## config.mk

```make
export PLATFORM = ihp-sg13g2
export DESIGN_NAME = axi_mem_initiator
export DESIGN_NICKNAME = d
export VERILOG_FILES = /design/src/rtl/axi_init_pkg.sv /design/src/rtl/axi_mem_initiator.sv
export SDC_FILE = /design/constraint.sdc
export NUM_CORES = 1
export LEC_CHECK = 0
export BUFFER_PORTS_ARGS = -buffer_cell sg13g2_buf_4
export CORE_MARGIN = 20
export CORE_UTILIZATION = 40
export DETAILED_ROUTE_END_ITERATION = 8
export GPL_TIMING_DRIVEN = 0
export PLACE_DENSITY = 0.74
export SLEW_MARGIN = 15
export SYNTH_ARGS = -nofsm -noshare
export SYNTH_HDL_FRONTEND = slang
export SYNTH_SLANG_ARGS = --single-unit
```

## constraint.sdc

```tcl
create_clock -name clk -period 1.25 [get_ports clk]
set_clock_uncertainty 0.2 [all_clocks]
set_input_delay 0.25 -clock clk [delete_from_list [all_inputs] [get_ports clk]]
set_output_delay 0.25 -clock clk [all_outputs]
set_load 0.01 [all_outputs]
```

## src/rtl/axi_init_pkg.sv

```systemverilog
// Shared types and AXI field constants for the single-beat AXI4 memory initiator.
package axi_init_pkg;

  typedef enum logic [2:0] {
    StIdle,
    StWaddr,
    StWresp,
    StRaddr,
    StRdata,
    StAck
  } state_e;

  localparam logic [1:0] BURST_INCR = 2'b01;
  localparam logic [2:0] SIZE_64    = 3'd3;
  localparam logic [1:0] RESP_OKAY  = 2'b00;
  localparam logic [7:0] LEN_SINGLE = 8'd0;

endpackage

```

## src/rtl/axi_mem_initiator.sv

```systemverilog
// AXI4 initiator: one 64-bit single-beat INCR transaction per captured command.
// Define AXI_INITIATOR_ALIGN_CHECK_EN to reject commands that are not 8-byte aligned.
module axi_mem_initiator
  import axi_init_pkg::*;
#(
  parameter int unsigned ID_WIDTH = 1,
  parameter int unsigned AXI_ID   = 0
) (
  input  logic                clk,
  input  logic                rst_n,
  input  logic                i_req,
  input  logic                i_we,
  input  logic [31:0]         i_addr,
  input  logic [7:0]          i_be,
  input  logic [63:0]         i_wdata,
  output logic                o_busy,
  output logic                o_ack,
  output logic                o_err,
  output logic [63:0]         o_rdata,
  output logic [ID_WIDTH-1:0] o_awid,
  output logic [31:0]         o_awaddr,
  output logic [7:0]          o_awlen,
  output logic [2:0]          o_awsize,
  output logic [1:0]          o_awburst,
  output logic                o_awvalid,
  input  logic                i_awready,
  output logic [63:0]         o_wdata,
  output logic [7:0]          o_wstrb,
  output logic                o_wlast,
  output logic                o_wvalid,
  input  logic                i_wready,
  input  logic [ID_WIDTH-1:0] i_bid,
  input  logic [1:0]          i_bresp,
  input  logic                i_bvalid,
  output logic                o_bready,
  output logic [ID_WIDTH-1:0] o_arid,
  output logic [31:0]         o_araddr,
  output logic [7:0]          o_arlen,
  output logic [2:0]          o_arsize,
  output logic [1:0]          o_arburst,
  output logic                o_arvalid,
  input  logic                i_arready,
  input  logic [ID_WIDTH-1:0] i_rid,
  input  logic [63:0]         i_rdata,
  input  logic [1:0]          i_rresp,
  input  logic                i_rlast,
  input  logic                i_rvalid,
  output logic                o_rready
);

  state_e      state_q;
  logic [31:0] addr_q;
  logic [7:0]  be_q;
  logic [63:0] wdata_q;
  logic        awvalid_q, wvalid_q, arvalid_q, bready_q, rready_q;
  logic        aw_done_q, w_done_q;
  logic        busy_q, ack_q, err_q;
  logic [63:0] rdata_q;

  logic aw_hs, w_hs, misaligned;

  assign aw_hs = awvalid_q & i_awready;
  assign w_hs  = wvalid_q & i_wready;

`ifdef AXI_INITIATOR_ALIGN_CHECK_EN
  assign misaligned = (i_addr[2:0] != 3'b000);
`else
  assign misaligned = 1'b0;
`endif

  // IDs are not checked and len is always 0, so rlast carries no information.
  logic unused_inputs;
  assign unused_inputs = ^{i_bid, i_rid, i_rlast};

  always_ff @(posedge clk) begin
    if (!rst_n) begin
      state_q   <= StIdle;
      addr_q    <= '0;
      be_q      <= '0;
      wdata_q   <= '0;
      awvalid_q <= 1'b0;
      wvalid_q  <= 1'b0;
      arvalid_q <= 1'b0;
      bready_q  <= 1'b0;
      rready_q  <= 1'b0;
      aw_done_q <= 1'b0;
      w_done_q  <= 1'b0;
      busy_q    <= 1'b0;
      ack_q     <= 1'b0;
      err_q     <= 1'b0;
      rdata_q   <= '0;
    end else begin
      ack_q <= 1'b0;
      unique case (state_q)
        StIdle: begin
          if (i_req) begin
            addr_q  <= i_addr;
            be_q    <= i_be;
            wdata_q <= i_wdata;
            if (misaligned) begin
              state_q <= StAck;
              ack_q   <= 1'b1;
              err_q   <= 1'b1;
            end else if (i_we) begin
              state_q   <= StWaddr;
              awvalid_q <= 1'b1;
              wvalid_q  <= 1'b1;
              aw_done_q <= 1'b0;
              w_done_q  <= 1'b0;
              busy_q    <= 1'b1;
            end else begin
              state_q   <= StRaddr;
              arvalid_q <= 1'b1;
              busy_q    <= 1'b1;
            end
          end
        end
        StWaddr: begin
          // AW and W complete independently, in either order or together.
          if (aw_hs) begin
            awvalid_q <= 1'b0;
            aw_done_q <= 1'b1;
          end
          if (w_hs) begin
            wvalid_q <= 1'b0;
            w_done_q <= 1'b1;
          end
          if ((aw_done_q | aw_hs) && (w_done_q | w_hs)) begin
            state_q  <= StWresp;
            bready_q <= 1'b1;
          end
        end
        StWresp: begin
          if (i_bvalid) begin
            bready_q <= 1'b0;
            err_q    <= (i_bresp != RESP_OKAY);
            ack_q    <= 1'b1;
            busy_q   <= 1'b0;
            state_q  <= StAck;
          end
        end
        StRaddr: begin
          if (i_arready) begin
            arvalid_q <= 1'b0;
            rready_q  <= 1'b1;
            state_q   <= StRdata;
          end
        end
        StRdata: begin
          if (i_rvalid) begin
            rready_q <= 1'b0;
            rdata_q  <= i_rdata;
            err_q    <= (i_rresp != RESP_OKAY);
            ack_q    <= 1'b1;
            busy_q   <= 1'b0;
            state_q  <= StAck;
          end
        end
        StAck: begin
          state_q <= StIdle;
        end
        default: begin
          state_q <= StIdle;
        end
      endcase
    end
  end

  assign o_busy    = busy_q;
  assign o_ack     = ack_q;
  assign o_err     = err_q;
  assign o_rdata   = rdata_q;

  assign o_awid    = ID_WIDTH'(AXI_ID);
  assign o_awaddr  = addr_q;
  assign o_awlen   = LEN_SINGLE;
  assign o_awsize  = SIZE_64;
  assign o_awburst = BURST_INCR;
  assign o_awvalid = awvalid_q;

  assign o_wdata   = wdata_q;
  assign o_wstrb   = be_q;
  assign o_wlast   = 1'b1;
  assign o_wvalid  = wvalid_q;

  assign o_bready  = bready_q;

  assign o_arid    = ID_WIDTH'(AXI_ID);
  assign o_araddr  = addr_q;
  assign o_arlen   = LEN_SINGLE;
  assign o_arsize  = SIZE_64;
  assign o_arburst = BURST_INCR;
  assign o_arvalid = arvalid_q;

  assign o_rready  = rready_q;

endmodule

```

## Word level (Yosys, flattened, before mapping)

Index checks and enable logic that the tools add are counted.

| operators by class | value |
|---|---|
| add/subtract/negate cells | 0 |
| multiply operators | 0 |
| div/mod/pow operators | 0 |
| $lt $le $gt $ge | 0 |
| eq/ne operators | 13 |
| shift-type cells | 0 |
| multiplexer cells | 37 |
| bitwise logic cells | 4 |
| reduce and logical (&&, ||, !) cells | 20 |

Operators by type and width:

| cell | number |
|---|---|
| $mux 1 | 20 |
| $ne 2x2->1 const B | 9 |
| $pmux 1 s2 | 9 |
| $reduce_and 4->1 | 4 |
| $mux 3 | 5 |
| $pmux 3 s5 | 1 |
| $reduce_bool 2->1 | 7 |
| $reduce_and 3->1 | 3 |
| $eq 3x2->1 const B | 2 |
| $reduce_and 5->1 | 1 |
| $reduce_and 2->1 | 2 |
| $eq 3x1->1 const B | 1 |
| $eq 3x3->1 const B | 1 |
| $logic_not 3->1 | 1 |
| $pmux 1 s3 | 1 |
| $reduce_bool 3->1 | 1 |
| $and 1x1->1 | 2 |
| $mux 2 | 1 |
| $or 1x1->1 | 2 |
| $logic_and 1x1->1 | 1 |

| storage, ports and cells | value |
|---|---|
| register bits after elaboration | 181 |
| latch bits | 0 |
| bits in writable memories | 0 |
| memory bits (read-only) | 0 |
| bits of input ports | 184 |
| word-level logic and storage cells | 89 |
| memories kept | 0 |

## Depth between registers and ports, before layout

| logic depth | value |
|---|---|
| word-level depth | 5 |
| gate-level depth with buffers | 8 |
| gate-level depth less buffers | 5 |

## Worst setup path before layout

Ideal clock, no wire load.

| path | value |
|---|---|
| kind | register -> register |
| from | register state_q[1] |
| to | register state_q[2] |
| arrival | 926 ps |
| data required time | 924 ps |
| slack | -2 ps |
| cell stages (with the launch flop) | 7 |
| buffers on the path | 1 |
| period minus slack after synthesis | 1252 ps |
| path through | dfrbpq_1 -> buf_16 -> nor2b_1 -> mux2_1 -> a221oi_1 -> a21oi_1 -> nor3_2 |

| between the ends | value |
|---|---|
| cells in the longest elaborated chain, start to end | 3 |

Ends and longest elaborated chain:

| item | line | RTL |
|---|---|---|
| start: declaration | axi_mem_initiator.sv:51 | `state_e state_q;` |
| start signal: assignment | axi_mem_initiator.sv:77 | `state_q <= StIdle;` |
| start signal: assignment | axi_mem_initiator.sv:101 | `state_q <= StAck;` |
| start signal: assignment | axi_mem_initiator.sv:105 | `state_q <= StWaddr;` |
| $eq 3x1->1, or another cell as far along | axi_mem_initiator.sv:94 | `unique case (state_q)` |
| $ne 2x2->1 (no source line) | n/a |  |
| $reduce_and 5->1 (no source line) | n/a |  |

Parallel ways exist; a longest one is shown, timed or not.
A chain may end at the register's enable or synchronous reset.

## Worst setup path in the final report

| path | value |
|---|---|
| from | register state_q[0] |
| to | register rdata_q[18], in the netlist o_rdata[18] |

| between the ends | value |
|---|---|
| cells in the longest elaborated chain, start to end | 2 |

Ends and longest elaborated chain:

| item | line | RTL |
|---|---|---|
| $eq 3x3->1 | axi_mem_initiator.sv:94 |  |
| $reduce_and 2->1 (no source line) | n/a |  |
| end signal: assignment | axi_mem_initiator.sv:152 | `rdata_q <= i_rdata;` |
| end: declaration | axi_mem_initiator.sv:58 | `logic [63:0] rdata_q;` |

No other way between the ends.

==> reports/qor.txt <==
STA
--------------------------------------------------------------------------------
Setup ws final ....................................................      -218 ps
Total count of hold-check failures in the final report ............            0
Crit path time final ..............................................      1470 ps
Hold slack ........................................................      23.5 ps
Max-fanout violation count ........................................            1
Number of max-slew violations in the final report .................            0
Final setup violation count .......................................          169
Transition time at the pin with the least slew margin .............       282 ps
Final worst path period share .....................................         1.17
Maximum operating frequency .......................................    0.681 GHz
Relative slew slack ...............................................        0.888
RSZ-0062 raised after global routing ..............................          yes

FLOORPLAN
--------------------------------------------------------------------------------
Die Wd ............................................................       234 um
Std-Cell Rows .....................................................           50
Area of the die ...................................................  0.0547 mm^2
Height of the die .................................................       234 um
Effective utilization at floorplan ................................        0.412
Tapcells inserted .................................................            0
Placeable core region .............................................  0.0366 mm^2
# IOs .............................................................          421

POWER
--------------------------------------------------------------------------------
Fraction of power consumed by sequential logic ....................        0.405
Largest voltage drop on the vdd net ...............................    19,100 uV
Internal Power ....................................................    18,700 uW
Overall power after layout ........................................    24,000 uW
Clock network fraction of total power .............................        0.240
Static power due to leakage .......................................     0.826 uW
Switching power total .............................................      5320 uW
Switch share ......................................................        0.222
Cell Pwr Density ..................................................  797 mW/mm^2
Part of the power in combinational logic ..........................        0.355

SYNTH
--------------------------------------------------------------------------------
Synth Instances ...................................................          764
Cell accounting for the most synthesized area .....................     dfrbpq_1
Dominant cells by area after synthesis ............................ dfrbpq_1, mux2_1, and2_1
Share of Yosys cell area claimed by the top area cell type ........        0.589
Number of library cell types mapped by synthesis ..................           29
Register area share after synthesis ...............................        0.589
Synth Warn # ......................................................            1
Average cell area after synthesis .................................    19.7 um^2
Cell area after synthesis .........................................  0.0150 mm^2
Number of flip-flops and latches in the synthesized netlist .......          181

SETUP PATH
--------------------------------------------------------------------------------
Max incr delay on CP ..............................................       190 ps
Depth of the worst register-to-register path ......................           11
WS Path Type ......................................................      reg2reg
Worst Path Max Fanout .............................................            8
CP Capture Type ...................................................    flip-flop
CP most frequent cell .............................................       buf_16
FF-to-FF End ......................................................  o_rdata[18]
Critical Path Source Type .........................................    flip-flop
Launch point of the worst reg-to-reg path .........................   state_q[0]
Start point of the critical path ..................................   state_q[0]
Kind of cell with the highest combined delay on the critical path . buffers and inverters
Data required time at the worst endpoint ..........................      1290 ps
Worst R2R Setup Slack .............................................      -220 ps
Buffer and inverter count on the worst path .......................            7
Worst path cell trace ............................................. buf_8 > buf_16 > nor2_2 > and3_2 > buf_8 > buf_16 > buf_8 > buf_16 > buf_16 > nand2_2 > a21oi_2
Arr. time, crit path ..............................................      1510 ps
Slowest library cell on the worst path ............................     dfrbpq_2

FINISH
--------------------------------------------------------------------------------
Number of diodes ..................................................            0
Final layout net count ............................................        1,872
Number of fillers in the final layout .............................        1,090
Final design utilization ..........................................        0.822
Synth-to-Final Area Change ........................................        99.8%
Layout cell share with drive strength beyond 1 ....................        0.402

PLACED DESIGN
--------------------------------------------------------------------------------
Number of buffer cells added on primary ports .....................          387
RD Place Congestion ...............................................        0.589
Half-perimeter wire length after placement ........................    34,300 um

CLOCK TREE
--------------------------------------------------------------------------------
Cell chosen for the clock root ....................................        buf_8
CTS clk-pin slew, worst paths .....................................        30 ps
Clock buffers created by TritonCTS ................................           49
Clock sink total ..................................................          181
H-tree Lvls .......................................................            5
Maximum clock path buffer count ...................................            3
Clock tree from TritonCTS .........................................        built
Clk Latency, worst-skew pair ......................................       370 ps

DRT
--------------------------------------------------------------------------------
First-pass iteration count of the detailed router .................            5
Final ANT Viol Nets ...............................................            0
Drt wl/cell .......................................................      31.6 um
First DRT Iteration DRCs ..........................................          486
DR vias ...........................................................        8,530
Total DRC errors in the routed layout .............................            0
Number of vias per cell after detailed routing ....................         5.03
Routed WL .........................................................    53,500 um

HOLD PATH
--------------------------------------------------------------------------------
Min-delay src .....................................................    i_awready
End point of the most critical hold path ..........................     o_bready
Type of the worst min-delay path ..................................       in2reg
Hold Crit Depth ...................................................            5

JOB
--------------------------------------------------------------------------------
Maxcap violations .................................................            0

STATUS
--------------------------------------------------------------------------------
Status ............................................................ complete, but fails checks
Violated checks ................................................... max-fanout violations, negative setup slack

GLOBAL ROUTING
--------------------------------------------------------------------------------
Number of global-route vias before repair .........................        8,848
Wire length of the first global-routing pass ......................    72,900 um
Largest net degree at the start of global routing .................           17
Total congestion overflow .........................................            0
Number of antenna violations at the first check in global routing .            0
All-Layer GR Usage ................................................        0.120

-- cells in the mapped netlist --
cell type and number:
and2_1 107, a22oi_1 1, buf_4 9, or3_1 1, buf_8 8, buf_1 82
nor2_1 6, a21oi_1 81, xor2_1 1, or2_1 1, dfrbpq_1 181, nand2_1 74
nor3_2 1, tiehi 1, nand2b_1 67, or3_2 1, buf_2 11, nand3_1 4
nand3b_1 3, and3_1 2, mux2_1 105, nor2_2 1, o21ai_1 1, a21o_1 1
buf_16 1, nor2b_1 6, inv_1 5, tielo 1, a221oi_1 1
-- final cells by class --
cell class | instances | area [um^2] | share of cell area
Buffer | 102 | 1420 | 0.0472
Clock buffer | 49 | 1500 | 0.0500
Clock inverter | 11 | 59.9 | 0.00199
Inverter | 5 | 29.0 | 0.000966
Multi-Input combinational cell | 465 | 5600 | 0.186
Sequential cell | 181 | 8920 | 0.297
Tie cell | 210 | 1520 | 0.0507
Timing Repair Buffer | 674 | 11000 | 0.366
-- cells in the final DEF (no fill, tap or decap), types with 15 or more instances in the layout --
cell type      count
buf_4            390
tiehi            188
dlygate4sd3_1    179
dfrbpq_1         153
buf_1            113
and2_1           106
mux2_1           105
buf_16            66
nand2b_1          64
buf_8             58
nand2_2           56
a21oi_2           51
a21oi_1           30
dfrbpq_2          28
tielo             22
buf_2             19
nand2_1           18
inv_1             15
-- how the worst max path moves through the flow --
stage | end | slack, ps | depth (start not counted)
finish | o_rdata[18] | -220 | 11
global route | o_rdata[32] | -260 | 11
CTS | o_wdata[25] | -190 | 10
detailed placement | o_araddr[29] | -840 | 11
global placement | aw_done_q | -220 | 5
floorplan | o_araddr[29] | 6 | 8
-- logic make-up after synthesis --
| family | synth area share |
|---|---|
| other | 0.000965 |
| AO/OA/AOI/OAI | 0.0520 |
| AND/OR/NAND/NOR | 0.158 |
| buffers and inverters | 0.0722 |
| XOR/XNOR | 0.000965 |
| flip-flops | 0.589 |
| multiplexers | 0.127 |
-- flip-flops by register name, summed over array words and instances, names as in the netlist --
name	count
w_done_q	1
aw_done_q	1
o_rready	1
o_arvalid	1
o_busy	1
o_awvalid	1
o_wdata	64
o_bready	1
o_wvalid	1
o_rdata	64
state_q	3
o_wstrb	8
o_err	1
o_araddr	32
o_ack	1
-- tightest hold or removal path: cells and delay by family --
kind | cells | cell delay, ps
and+or+nand+nor | 2 | 80
AOI/OAI and AO/OA | 2 | 170
buffers and inverters | 1 | 60
-- repair_timing --
| item | CTS | global route |
|---|---|---|
| hold buffers | 179 | 0 |
| hold endpoints to repair | 176 | 0 |
| gates resized for setup | 248 | 115 |
| setup endpoints to repair | 182 | 206 |
| pin swaps | 89 | 55 |
| setup buffers | 32 | 35 |
-- power by group through the flow --
stage | clock network, uW | registers, uW | logic [uW]
4_1_cts | 5760 | 9630 | 7680
5_1_grt | 6030 | 9780 | 8930
3_3_place_gp | 0 | 9650 | 5380
3_5_place_dp | 0 | 9690 | 5560
6_report | 5750 | 9710 | 8510
2_1_floorplan | 0 | 9740 | 3050
-- layer usage --
| metal | wire length, um | vias to the layer above | GRT usage |
|---|---|---|---|
| Metal5 | 0 | - | 0 |
| Metal4 | 1980 | 0 | 0.00615 |
| Metal3 | 19600 | 232 | 0.158 |
| Metal2 | 32000 | 4046 | 0.336 |
| Metal1 | - | 4252 | - |
-- metrics by stage --
stage	worst slack (ps)	setup TNS, ps	area (um^2)	instances
floorplan	5.51	0	16600	972
global placement	-218	-22270	22200	1359
detailed placement	-839	-97050	22500	1407
CTS	-192	-22090	29300	1675
global route	-263	-31700	30100	1697
finish	-218	-21540	30100	1697
(Power assumes the default switching activity.)
